`src/rtl/pulse_filter_mc.sv`:
```
// rtl/pulse_filter_mc.sv - multi-channel programmable debounce filter with registered rise/fall strobes
// Optional sticky glitch flags: define PULSE_FILT_GLITCH_EN.
module pulse_filter_mc #(
  parameter int CH          = 4,
  parameter int CNT_W       = 8,
  parameter int SYNC_STAGES = 2
) (
  input  logic             clk,
  input  logic             rst_n,
  input  logic [CNT_W-1:0] filt_len,
  input  logic [CH-1:0]    pulse_in,
`ifdef PULSE_FILT_GLITCH_EN
  input  logic [CH-1:0]    glitch_clr,
  output logic [CH-1:0]    glitch_flag,
`endif
  output logic [CH-1:0]    level_out,
  output logic [CH-1:0]    rise_pulse,
  output logic [CH-1:0]    fall_pulse
);

  localparam logic [CNT_W:0]   THR_ONE = 1;
  localparam logic [CNT_W-1:0] CNT_ONE = 1;

  logic [CH-1:0]    sync_q [SYNC_STAGES];
  logic [CNT_W-1:0] cnt_q  [CH];
  logic [CH-1:0]    s;
  logic [CNT_W:0]   thr;
  logic [CH-1:0]    hit;

  assign s = sync_q[SYNC_STAGES-1];

  // Compare one bit wider than the counter so cnt+1 can never wrap past thr.
  always_comb begin
    hit = '0;
    thr = (filt_len == '0) ? THR_ONE : {1'b0, filt_len};
    for (int i = 0; i < CH; i++) begin
      hit[i] = ({1'b0, cnt_q[i]} + THR_ONE) >= thr;
    end
  end

  always_ff @(posedge clk or negedge rst_n) begin
    if (!rst_n) begin
      for (int k = 0; k < SYNC_STAGES; k++) sync_q[k] <= '0;
      for (int i = 0; i < CH; i++) cnt_q[i] <= '0;
      level_out  <= '0;
      rise_pulse <= '0;
      fall_pulse <= '0;
    end else begin
      sync_q[0] <= pulse_in;
      for (int k = 1; k < SYNC_STAGES; k++) sync_q[k] <= sync_q[k-1];
      for (int i = 0; i < CH; i++) begin
        rise_pulse[i] <= 1'b0;
        fall_pulse[i] <= 1'b0;
        if (s[i] == level_out[i]) begin
          cnt_q[i] <= '0;
        end else if (hit[i]) begin
          level_out[i]  <= s[i];
          cnt_q[i]      <= '0;
          rise_pulse[i] <= s[i];
          fall_pulse[i] <= ~s[i];
        end else begin
          cnt_q[i] <= cnt_q[i] + CNT_ONE;
        end
      end
    end
  end

`ifdef PULSE_FILT_GLITCH_EN
  // A run that returns to the current level before confirming is a glitch; set beats clear.
  always_ff @(posedge clk or negedge rst_n) begin
    if (!rst_n) begin
      glitch_flag <= '0;
    end else begin
      for (int i = 0; i < CH; i++) begin
        if ((s[i] == level_out[i]) && (cnt_q[i] != '0)) glitch_flag[i] <= 1'b1;
        else if (glitch_clr[i])                         glitch_flag[i] <= 1'b0;
      end
    end
  end
`endif

endmodule
```
`config.mk`:
```
export PLATFORM = asap7
export DESIGN_NAME = pulse_filter_mc
export DESIGN_NICKNAME = d
export VERILOG_FILES = /design/src/rtl/pulse_filter_mc.sv
export SDC_FILE = /design/constraint.sdc
export NUM_CORES = 1
export LEC_CHECK = 0
export BUFFER_PORTS_ARGS = -buffer_cell BUFx2_ASAP7_75t_R
export CORE_ASPECT_RATIO = 1.5
export CORE_MARGIN = 1
export CORE_UTILIZATION = 50
export CORNER = BC
export CTS_BUF_LIST = BUFx16f_ASAP7_75t_R
export DETAILED_ROUTE_END_ITERATION = 7
export GPL_TIMING_DRIVEN = 0
export PLACE_DENSITY = 0.75
export SKIP_LAST_GASP = 1
export SLEW_MARGIN = 10
export SYNTH_ARGS = -nofsm -noshare
export SYNTH_HDL_FRONTEND = slang
export SYNTH_SLANG_ARGS = --single-unit
export TNS_END_PERCENT = 20
```
`constraint.sdc`:
```
# times in ps, capacitances in fF
create_clock -name clk -period 828 [get_ports clk]
set_input_delay 124.2 -clock clk [delete_from_list [all_inputs] [get_ports clk]]
set_output_delay 124.2 -clock clk [all_outputs]
set_load 3 [all_outputs]
```
**Word-level counts from Yosys, hierarchy flattened**

Index checks and enable logic that the tools add are counted.

- Register bits after elaboration: 52
- Bits of input ports: 14
- Word-level logic and storage cells: 66
- Output and inout bits: 12

- Order comparisons: 4
- Add/sub/neg operators: 8
- Reduce and logical (&&, ||, !) cells: 5
- Muxes and demuxes: 25
- Eq/ne operators: 4
- Bitwise gates (word level): 8

Operators by type and width:

| cell | count |
|---|---|
| two-way mux 8 bit | 9 |
| adder 8 x 1 -> 9 bit, second input constant | 4 |
| greater-or-equal comparator 9 x 8 -> 1 bit | 4 |
| adder 8 x 1 -> 8 bit, second input constant | 4 |
| two-way mux 1 bit | 16 |
| logical NOT 8 bit | 1 |
| inverter 1 bit | 8 |
| AND reduction 2 bit | 4 |
| == test 1 bit | 4 |

**Logic depth before layout (Yosys ltp)**

Gate-level depths: netlist of the first run.

- Depth after elaboration: 5
- Mapped depth: 10
- Mapped depth without buffers: 8

**Worst setup path after synthesis of the first run**

Ideal clock, no wire load.

- Path kind: input to register
- Start: input port filt_len[6]
- End: register cnt_q[10] in the netlist's numbering
- Required time: 813.0 ps
- Cell stages on the path: 8
- Setup slack: 503.0 ps
- Arrival time: 310.1 ps
- Cell sequence: BUFx2 -> OR4x1 -> OR3x1 -> AO222x2 -> AO22x1 -> NAND2x1 -> BUFx2 -> AND4x1

- Cells in the longest elaborated chain, start to end: 5

Ends and longest elaborated chain:

| what | RTL line | RTL |
|---|---|---|
| start, declared | 10 | `input logic [CNT_W-1:0] filt_len,` |
| logical NOT 8 bit | 35 | `thr = (filt_len == '0) ? THR_ONE : {1'b0, filt_len};` |
| two-way mux 8 bit * | 35 |  |
| greater-or-equal comparator 9 x 8 -> 1 bit * | 37 | `hit[i] = ({1'b0, cnt_q[i]} + THR_ONE) >= thr;` |
| two-way mux 8 bit * | 56 | `end else if (hit[i]) begin` |
| two-way mux 8 bit * | 54 | `if (s[i] == level_out[i]) begin` |
| end signal, assigned by index | 62 | `cnt_q[i] <= cnt_q[i] + CNT_ONE;` |
| end, declared | 25 | `logic [CNT_W-1:0] cnt_q [CH];` |

Mark *: on every way between the ends. The rest lies on a longest branch, timed or not.
A chain may end at the register's enable or synchronous reset.

**Worst setup path after layout of the first run**

- Start: input port filt_len[6]
- End: register cnt_q[12] in the netlist's numbering

The elaborated chain is that of the path after synthesis.

==> impl_metrics.tcl, run 1 <==
set metrics [dict create \
    synth_top_cell_by_area "DFFASRHQNx1" \
    fp.dieH_um 14.4 \
    drt_pass1_iterations 4 \
    path_clk_slew_ps 10 \
    drtAntennaViolNets 0 \
    cts_setup_buffers 0 \
    fin_crit_ps 309 \
    critical_path.max_stage_delay_ps 39 \
    cp_slowest_cell "OR4x1" \
    cts-htree-levels 2 \
    synth-compound-area-share_pct 19.2 \
    hold-path-cell-count 1 \
    yosysSeqAreaShare_pct 38.3 \
    fin_area_um2 59.7 \
    endpoint_kind "flip-flop" \
    synthCells 344 \
    wire_per_inst_um 1.64 \
    slew_headroom_pct 47.4 \
    wl_m4_um 47 \
    ys_async_sr_fraction_pct 100 \
    grt_pass1_vias 3236 \
    syn-cell-area_um2 51.4 \
    place_area_um2 57.9 \
    cts_buffers 5 \
    wirelength_um 845 \
    status "complete, no violations" \
    grt_max_degree 53 \
    drc_errors 0 \
    grt_overflow 0 \
    finClkSkew_ps 2.48 \
    setup_viol 0 \
    nets 440 \
    tritoncts "done" \
    wl_m2_um 285 \
    insertedDiodeCount 0 \
    synthAdderAreaFrac_pct 1.81 \
    path_cells "BUFx2 -> OR4x1 -> OR3x1 -> AO222x2 -> AO22x1 -> NAND2x1 -> BUFx2 -> AND4x1" \
    rsz0062_at_grt "false" \
    hp-class "flip-flop to flip-flop" \
    synth_comb_area_leader "simple AND/OR/NAND/NOR gates" \
    cap_violations 0 \
    finalMaxSlewViolations 0 \
    clock_sinks 52 \
    start_util_pct 51.6 \
    core_um2 99.7 \
    finalCritPeriodShare_pct 37.3 \
    grt_pass1_wl_um 1430 \
    layout-drive-gt1-share_pct 34.8 \
    synthSimpleGateAreaFrac_pct 22.4 \
    cp_max_fo 10 \
    dieWidth_um 10.3 \
    ir_worst_vdd_mv 1.60 \
    worst_slew_pin_slew_ps 168 \
    area_growth_pct 16.0 \
    crit_type "input port to flip-flop" \
    dr_total_vias 3316 \
    synthXorXnorAreaFrac_pct 10.7 \
    power-per-cell-area_nw_per_um2 5600 \
    place.gp.congestion 0.537 \
    hold_viol 0 \
    portBuffers 22 \
    synth_seq_cells 52 \
    cellLeakagePower_nw 30.4 \
    cp_num_buf_inv 2 \
    crit_family "simple AND/OR/NAND/NOR gates" \
    final_cell_mix "52 x DFFASRHQNx1, 52 x TIEHIx1, 41 x INVx1" \
    yosys-top-cells-area "DFFASRHQNx1 38%, XNOR2x2 5.6%, XOR2x2 4.1%" \
    num_io_pins 26 \
    cp.required_ps 845 \
    holdBufCountCts 0 \
    viasPerCell 6.44 \
    crit_top_cell "BUFx2" \
    clock_latency_ps 33 \
    setup_tns_ps 0 \
    clock-root-buffer "BUFx16f" \
    rr_worst_depth 10 \
    synth_cell_types 45 \
    cp-start-kind "input port" \
    num_rows 45 \
    die_area_um2 148 \
    max_freq_mhz 3230 \
    cts-resized-gates 0 \
    cp_num_cells 8 \
    yosys_warnings 1 \
    cts_max_path_buffers 2 \
    dp_hpwl_um 647 \
    grt_usage_pct 7.24 \
    synth_flop_cell "DFFASRHQNx1" \
    synth_area_per_cell_um2 0.150 \
    synth_top_area_share_pct 38.3 \
    drt_iter0_drc 75 \
    wl_m3_um 486 \
    cp_data_arrival_time_ps 326 \
    finalHoldWorstSlack_ps 30.1 \
]
synth_stat cells, types with 2 or more instances:
cell	n
FAx1	2
AOI211x1	9
OA31x2	2
BUFx2	11
XOR2x2	13
OR3x1	12
AOI21x1	6
NOR3x1	5
NOR2x1	12
OA211x2	7
OA222x2	2
AO22x1	5
OR3x2	2
AO32x1	3
XNOR2x2	18
OR2x2	7
AND5x1	2
OA21x2	10
AO221x1	5
AND2x2	12
OR5x1	5
AO21x1	4
AND2x4	3
OA22x2	4
BUFx3	4
BUFx6f	5
OAI22x1	3
INVx1	41
AND4x1	9
DFFASRHQNx1	52
NAND2x1	13
MAJx2	4
AND3x1	10
NAND3x1	4
OAI21x1	9
AND3x2	8
XNOR2x1	3
OR4x1	11
flip-flops by register name (all words and copies together) (netlist names):
name / cells
level_out: 4
cnt_q: 32
rise_pulse: 4
sync_q: 4
fall_pulse: 4
s: 4
final timing paths:
kind | from | end | slack (ps)
min in group asynchronous | rst_n | fall_pulse[3]$_DFF_PN0_ | 122
worst min register to register | sync_q[5]$_DFF_PN0_ | s[1]$_DFF_PN0_ | 30
worst min-delay path | sync_q[5]$_DFF_PN0_ | s[1]$_DFF_PN0_ | 30
worst max register to register | cnt_q[16]$_DFF_PN0_ | cnt_q[19]$_DFF_PN0_ | 529
worst max-delay path | filt_len[6] | cnt_q[12]$_DFF_PN0_ | 519
max in group asynchronous | rst_n | level_out[2]$_DFFE_PN0P_ | 672
stage by stage:
stage,utilization [%],std cells,worst slack [ps],power [mW]
3_5_place_dp,58.1,507,489,0.243
6_report,59.8,515,519,0.334
5_1_grt,59.8,515,516,0.344
2_1_floorplan,-,395,503,0.224
4_1_cts,59.8,515,521,0.335
3_3_place_gp,58.1,507,488,0.241
final cells by class:
cell class | count | area, um^2
Tie cell | 52 | 2.27
Multi-Input combinational cell | 228 | 27.8
Tap cell | 90 | 2.62
Fill cell | 539 | 40.1
Clock inverter | 3 | 0.175
Buffer | 21 | 2.00
Timing Repair Buffer | 22 | 1.60
Inverter | 42 | 1.87
Sequential cell | 52 | 19.7
Clock buffer | 5 | 1.60
report_power, final:
part / total (mW) / switching (mW) / internal, mW
sequential: 0.0982 / 0.0142 / 0.0839
clock: 0.0924 / 0.0362 / 0.0562
combinational: 0.143 / 0.0705 / 0.0729
kinds of logic after synthesis:
kind of cell,Yosys count
simple gates,115
compound gates,73
buf+inv,63
flops,52
xor+xnor,34
fa+ha+maj,6
other cells,1
layer usage:
| metal | share of wire, % | up-vias | GRT usage (%) |
|---|---|---|---|
| M1 | - | 1307 | - |
| M2 | 34 | 1856 | 13.6 |
| M3 | 58 | 129 | 17.3 |
| M4 | 5.6 | 24 | 1.47 |
| M5 | 3.0 | 0 | 2.32 |
| M6 | 0 | 0 | 0 |
| M7 | 0 | - | 0 |
Note: power is estimated with default switching activity, not from simulation.
==> run 2, diff against run 1 <==
PLACE_DENSITY = 0.77   (was 0.75)
clock period = 250 ps   (was 828 ps; I/O delays follow)
==> run 2 against run 1 <==
Against the previous run: the run now ends with negative setup slack unresolved; register-to-register slack got worse by 540 ps; clock skew rose by 0.34 ps; core utilization rose by 1.6 points; critical path depth did not move; sequential power rose to 3.2 times the previous value; combinational power rose to 3.5 times the previous value; worst setup slack got worse by 530 ps; total power rose to 3.4 times the previous value.
==> impl_metrics.tcl, run 2 (synthesis results as in run 1) <==
set metrics [dict create \
    drc_errors 0 \
    num_io_pins 26 \
    fin_ws_ps -15.0 \
    fp.dieH_um 14.4 \
    finalCritPeriodShare_pct 106 \
    multi_input_area_um2 27.9 \
    cp_data_arrival_time_ps 293 \
    cts_max_path_buffers 2 \
    cap_violations 0 \
    dp_hpwl_um 681 \
    clock_latency_ps 33 \
    regArea_um2 19.7 \
    finClkSkew_ps 2.82 \
    wire_per_inst_um 1.78 \
    core_um2 99.7 \
    violations "negative setup slack" \
    viasPerCell 6.57 \
    largest_reg_flops 32 \
    regMostFlops "cnt_q" \
    finalHoldWorstSlack_ps 2.90 \
    fin_crit_ps 265 \
    power-per-cell-area_nw_per_um2 18400 \
    slew_headroom_pct 44.5 \
    tritoncts "done" \
    nets 458 \
    hp-class "input port to flip-flop" \
    path_clk_slew_ps 12 \
    worst_slew_pin_slew_ps 178 \
    dr_total_vias 3495 \
    dieWidth_um 10.3 \
    cp_max_fo 8 \
    place_area_um2 57.9 \
    setup_viol 38 \
    cts_buffers 5 \
    crit_type "flip-flop to flip-flop" \
    insertedDiodeCount 0 \
    drtAntennaViolNets 0 \
    num_rows 45 \
    clock_sinks 52 \
    status "finished with violations" \
    finalMaxSlewViolations 0 \
    grt_pass1_wl_um 1510 \
    grt_pass1_vias 3314 \
    start_util_pct 51.6 \
    fin_area_um2 61.3 \
    grt_max_degree 53 \
    hold_viol 0 \
    max_freq_mhz 3770 \
    portBuffers 22 \
    final_cell_mix "52 x DFFASRHQNx1, 52 x TIEHIx1, 41 x INVx1" \
    fillCellCount 518 \
    drt_iter0_drc 115 \
    cp-start-kind "flip-flop" \
    drt_pass1_iterations 4 \
    clock-root-buffer "BUFx16f" \
    setup_tns_ps -343 \
    endpoint_kind "flip-flop" \
    ir_worst_vdd_mv 5.70 \
    cellLeakagePower_nw 33.0 \
    area_growth_pct 19.1 \
    grt_overflow 0 \
    holdBufCountCts 0 \
    cts-htree-levels 2 \
    wirelength_um 949 \
    cp.required_ps 278 \
    final_util_pct 61.4 \
    place.gp.congestion 0.547 \
    die_area_um2 148 \
    grt_usage_pct 7.73 \
    layout-drive-gt1-share_pct 37.8 \
    rsz0062_at_grt "true" \
    pre_cts_ws_ps -42.7 \
]
-- run 2: changes by cell type in the layout (fill, tap and decap cells not counted), sizes merged --
cell	change
INV	-1
BUF	+18
-- run 2: repair_timing --
item / CTS / global route
setup buffers: 7 / 12
gates cloned: 0 / 1
pin swaps: 6 / 15
resized for setup: 1 / 4
endpoints found under the setup margin: 40 / 44
-- run 2: final timing paths --
path                                startpoint                  end  slack (ps)  cells past startpoint
min reg2reg                sync_q[6]$_DFF_PN0_       s[2]$_DFF_PN0_          30                      1
max                        cnt_q[19]$_DFF_PN0_  cnt_q[23]$_DFF_PN0_         -15                      8
max reg2reg                cnt_q[19]$_DFF_PN0_  cnt_q[23]$_DFF_PN0_         -15                      8
min in group asynchronous                rst_n  sync_q[7]$_DFF_PN0_          35                      1
min                                pulse_in[1]  sync_q[5]$_DFF_PN0_           3                      1
max in group asynchronous                rst_n  cnt_q[14]$_DFF_PN0_         174                      1
-- run 2: power by group --
part	total, mW	switching (mW)	internal, mW
sequential	0.319	0.0408	0.278
combinational	0.504	0.248	0.256
clock	0.307	0.121	0.186
-- run 2: layer usage --
layer  vias up  wire length (um)  track usage [%]
M7           -                 0                0
M6           0                 0                0
M5           0                26             2.43
M4          24                59             1.61
M3         165               558             18.7
M2        1966               304             14.2
M1        1340                 -                -
-- run 2: through the flow --
stage          power, mW  cells
2_1_floorplan      0.741    395
3_5_place_dp       0.805    507
4_1_cts             1.11    520
6_report            1.13    532
3_3_place_gp       0.799    507
5_1_grt             1.16    532
-- run 2: worst max-delay path, stage by stage, from the launching register on --
cell and delay, ps:
DFFASRHQNx1 50, OR5x1 37, OR3x2 29, INVx3 8, FAx1 28, AO221x1 26, OR4x1 28, OA211x2 34
AND2x2 20
-- run 2: layout make-up --
type,instances,area share (%)
repair buffers,42,5.45
multi-input cells,228,45.5
flip-flops and latches,52,32.2
plain buffers,19,2.97
clock inverters,2,0.238
clock buffers,5,2.62
well taps,90,4.28
inverters,42,3.05
tie cells,52,3.71
==> run 3, diff against run 2 <==
==> constraint.sdc (replaced) <==
# times in ps, capacitances in fF
create_clock -name clk -period 250 [get_ports clk]
set_input_delay 0 -clock clk [delete_from_list [all_inputs] [get_ports clk]]
set_output_delay 0 -clock clk [all_outputs]
set_load 3 [all_outputs]
==> run 3 against run 2 <==
Against the previous run: the flow finishes with violations (negative hold slack, negative setup slack); total power up 0.40%; die area unchanged; final cell count up 2.1%; first-iteration DRC count down 20%; maximum frequency fell by 0.30%; routed wire length rose by 0.74%.
==> impl_metrics.tcl, run 3 (synthesis results as in run 1) <==
set metrics [dict create \
    max_freq_mhz 3760 \
    fin_ws_ps -15.8 \
    drt_iter0_drc 92 \
    dieWidth_um 10.3 \
    worst_slew_pin_slew_ps 178 \
    cts_buffers 5 \
    grt_pass1_vias 3407 \
    viasPerCell 6.53 \
    start_util_pct 51.6 \
    wirelength_um 956 \
    power-per-cell-area_nw_per_um2 18300 \
    fillCellCount 517 \
    tritoncts "done" \
    dp_hpwl_um 681 \
    cap_violations 0 \
    hold_viol 2 \
    insertedDiodeCount 0 \
    fin_crit_ps 266 \
    endpoint_kind "flip-flop" \
    regArea_um2 19.7 \
    place.gp.congestion 0.547 \
    area_growth_pct 20.7 \
    switching_share_pct 36.3 \
    setup_viol 38 \
    wire_per_inst_um 1.76 \
    ir_worst_vdd_mv 5.70 \
    multi_input_area_um2 27.9 \
    cts-htree-levels 2 \
    layout-drive-gt1-share_pct 39.1 \
    drt_pass1_iterations 4 \
    finClkSkew_ps 3.29 \
    critical_path.max_stage_delay_ps 50 \
    grt_max_degree 53 \
    path_cells "OR5x1 -> OR3x2 -> INVx3 -> FAx1 -> AO221x1 -> OR4x1 -> OA211x2 -> AND2x2" \
    clock_sinks 52 \
    die_area_um2 148 \
    grt_pass1_wl_um 1530 \
    cp_slowest_cell "DFFASRHQNx1" \
    cp_max_fo 8 \
    drtAntennaViolNets 0 \
    cts_max_path_buffers 2 \
    status "finished with violations" \
    cellLeakagePower_nw 33.4 \
    dr_total_vias 3547 \
    fin_area_um2 62.1 \
    core_um2 99.7 \
    p_switching_mw 0.411 \
    hp-class "input port to asynchronous set/reset pin" \
    cp.required_ps 278 \
    pwr-share-seq_pct 28.1 \
    finalHoldWorstSlack_ps -0.481 \
    pre_cts_ws_ps -42.7 \
    clock_latency_ps 34 \
    clock-root-buffer "BUFx16f" \
    portBuffers 22 \
    regMostFlops "cnt_q" \
    finalCritPeriodShare_pct 106 \
    path_clk_slew_ps 11 \
    num_io_pins 26 \
    wl_m2_um 311 \
    cp-start-kind "flip-flop" \
    num_rows 45 \
    grt_overflow 0 \
    place_area_um2 57.9 \
    final_cell_mix "52 x DFFASRHQNx1, 52 x TIEHIx1, 45 x BUFx2" \
    slew_headroom_pct 44.4 \
    cp_data_arrival_time_ps 294 \
    layoutNonFillerInstCount 543 \
    pwr-share-comb_pct 44.8 \
    nets 469 \
    pwr-share-clk_pct 27.1 \
    wl_m3_um 560 \
    fp.dieH_um 14.4 \
    grt_usage_pct 7.85 \
    largest_reg_flops 32 \
    wl_m4_um 54 \
    violations "negative hold slack, negative setup slack" \
    internal-power_mw 0.723 \
    dp.cells 507 \
    rsz0062_at_grt "true" \
    finalMaxSlewViolations 0 \
    crit_type "flip-flop to flip-flop" \
    drc_errors 0 \
]
==> run 3: routing by layer <==
metal  GRT usage [%]  share of wire [%]  vias to the layer above
M7                 0                  0                        -
M6                 0                  0                        0
M5              2.54                3.0                        0
M4              1.63                5.6                       26
M3              19.1                 59                      153
M2              14.3                 33                     2006
M1                 -                  -                     1362
==> run 3: layout make-up <==
class                      instances  share of cell area [%]
clock inverter                     2                   0.235
tie                               52                    3.66
multi-input combinational        228                    44.9
buffer                            19                    2.94
timing repair buffer              53                    6.67
sequential                        52                    31.8
inverter                          42                    3.01
tap                               90                    4.23
clock buffer                       5                    2.58
==> run 3: through the flow <==
stage | power (mW) | hold WS [ps] | util (%) | TNS, ps
6_report | 1.13 | -0.481 | 62.2 | -326
3_5_place_dp | 0.805 | 1.11 | 58.1 | -750
4_1_cts | 1.11 | 0.687 | 61.2 | -523
3_3_place_gp | 0.799 | 1.03 | 58.1 | -669
2_1_floorplan | 0.741 | -16.9 | - | -307
5_1_grt | 1.17 | 0.998 | 62.2 | -585
==> run 3: critical path: cells and delay by family, from the launching register on <==
family / cells / cell delay [ps]
buffers and inverters: 1 / 9
DFF: 1 / 50
AOI/OAI and AO/OA: 2 / 60
and+or+nand+nor: 4 / 115
adders and majority gates: 1 / 28
==> run 3: power groups by stage <==
stage	clock (mW)	sequential [mW]	combinational, mW
2_1_floorplan	0	0.324	0.417
6_report	0.307	0.319	0.508
3_3_place_gp	0	0.328	0.471
4_1_cts	0.309	0.323	0.483
5_1_grt	0.319	0.321	0.528
3_5_place_dp	0	0.330	0.475
==> run 3: final timing paths <==
| kind | startpoint | endpoint | slack, ps | depth (start not counted) |
|---|---|---|---|---|
| hold reg to reg | sync_q[5]$_DFF_PN0_ | s[1]$_DFF_PN0_ | 31 | 1 |
| hold / removal | rst_n | sync_q[7]$_DFF_PN0_ | -0.5 | 1 |
| setup reg to reg | cnt_q[19]$_DFF_PN0_ | cnt_q[23]$_DFF_PN0_ | -16 | 8 |
| setup / recovery | cnt_q[19]$_DFF_PN0_ | cnt_q[23]$_DFF_PN0_ | -16 | 8 |
| max in group asynchronous | rst_n | cnt_q[14]$_DFF_PN0_ | 213 | 1 |
| min in group clk | pulse_in[1] | sync_q[5]$_DFF_PN0_ | 1 | 4 |
==> run 3: timing repair <==
item | in CTS | in global routing
resized for setup | 1 | 3
hold endpoints to repair | 4 | 0
setup endpoints to repair | 40 | 44
hold buffers | 12 | 0
setup buffers | 7 | 12
pin swaps | 6 | 17
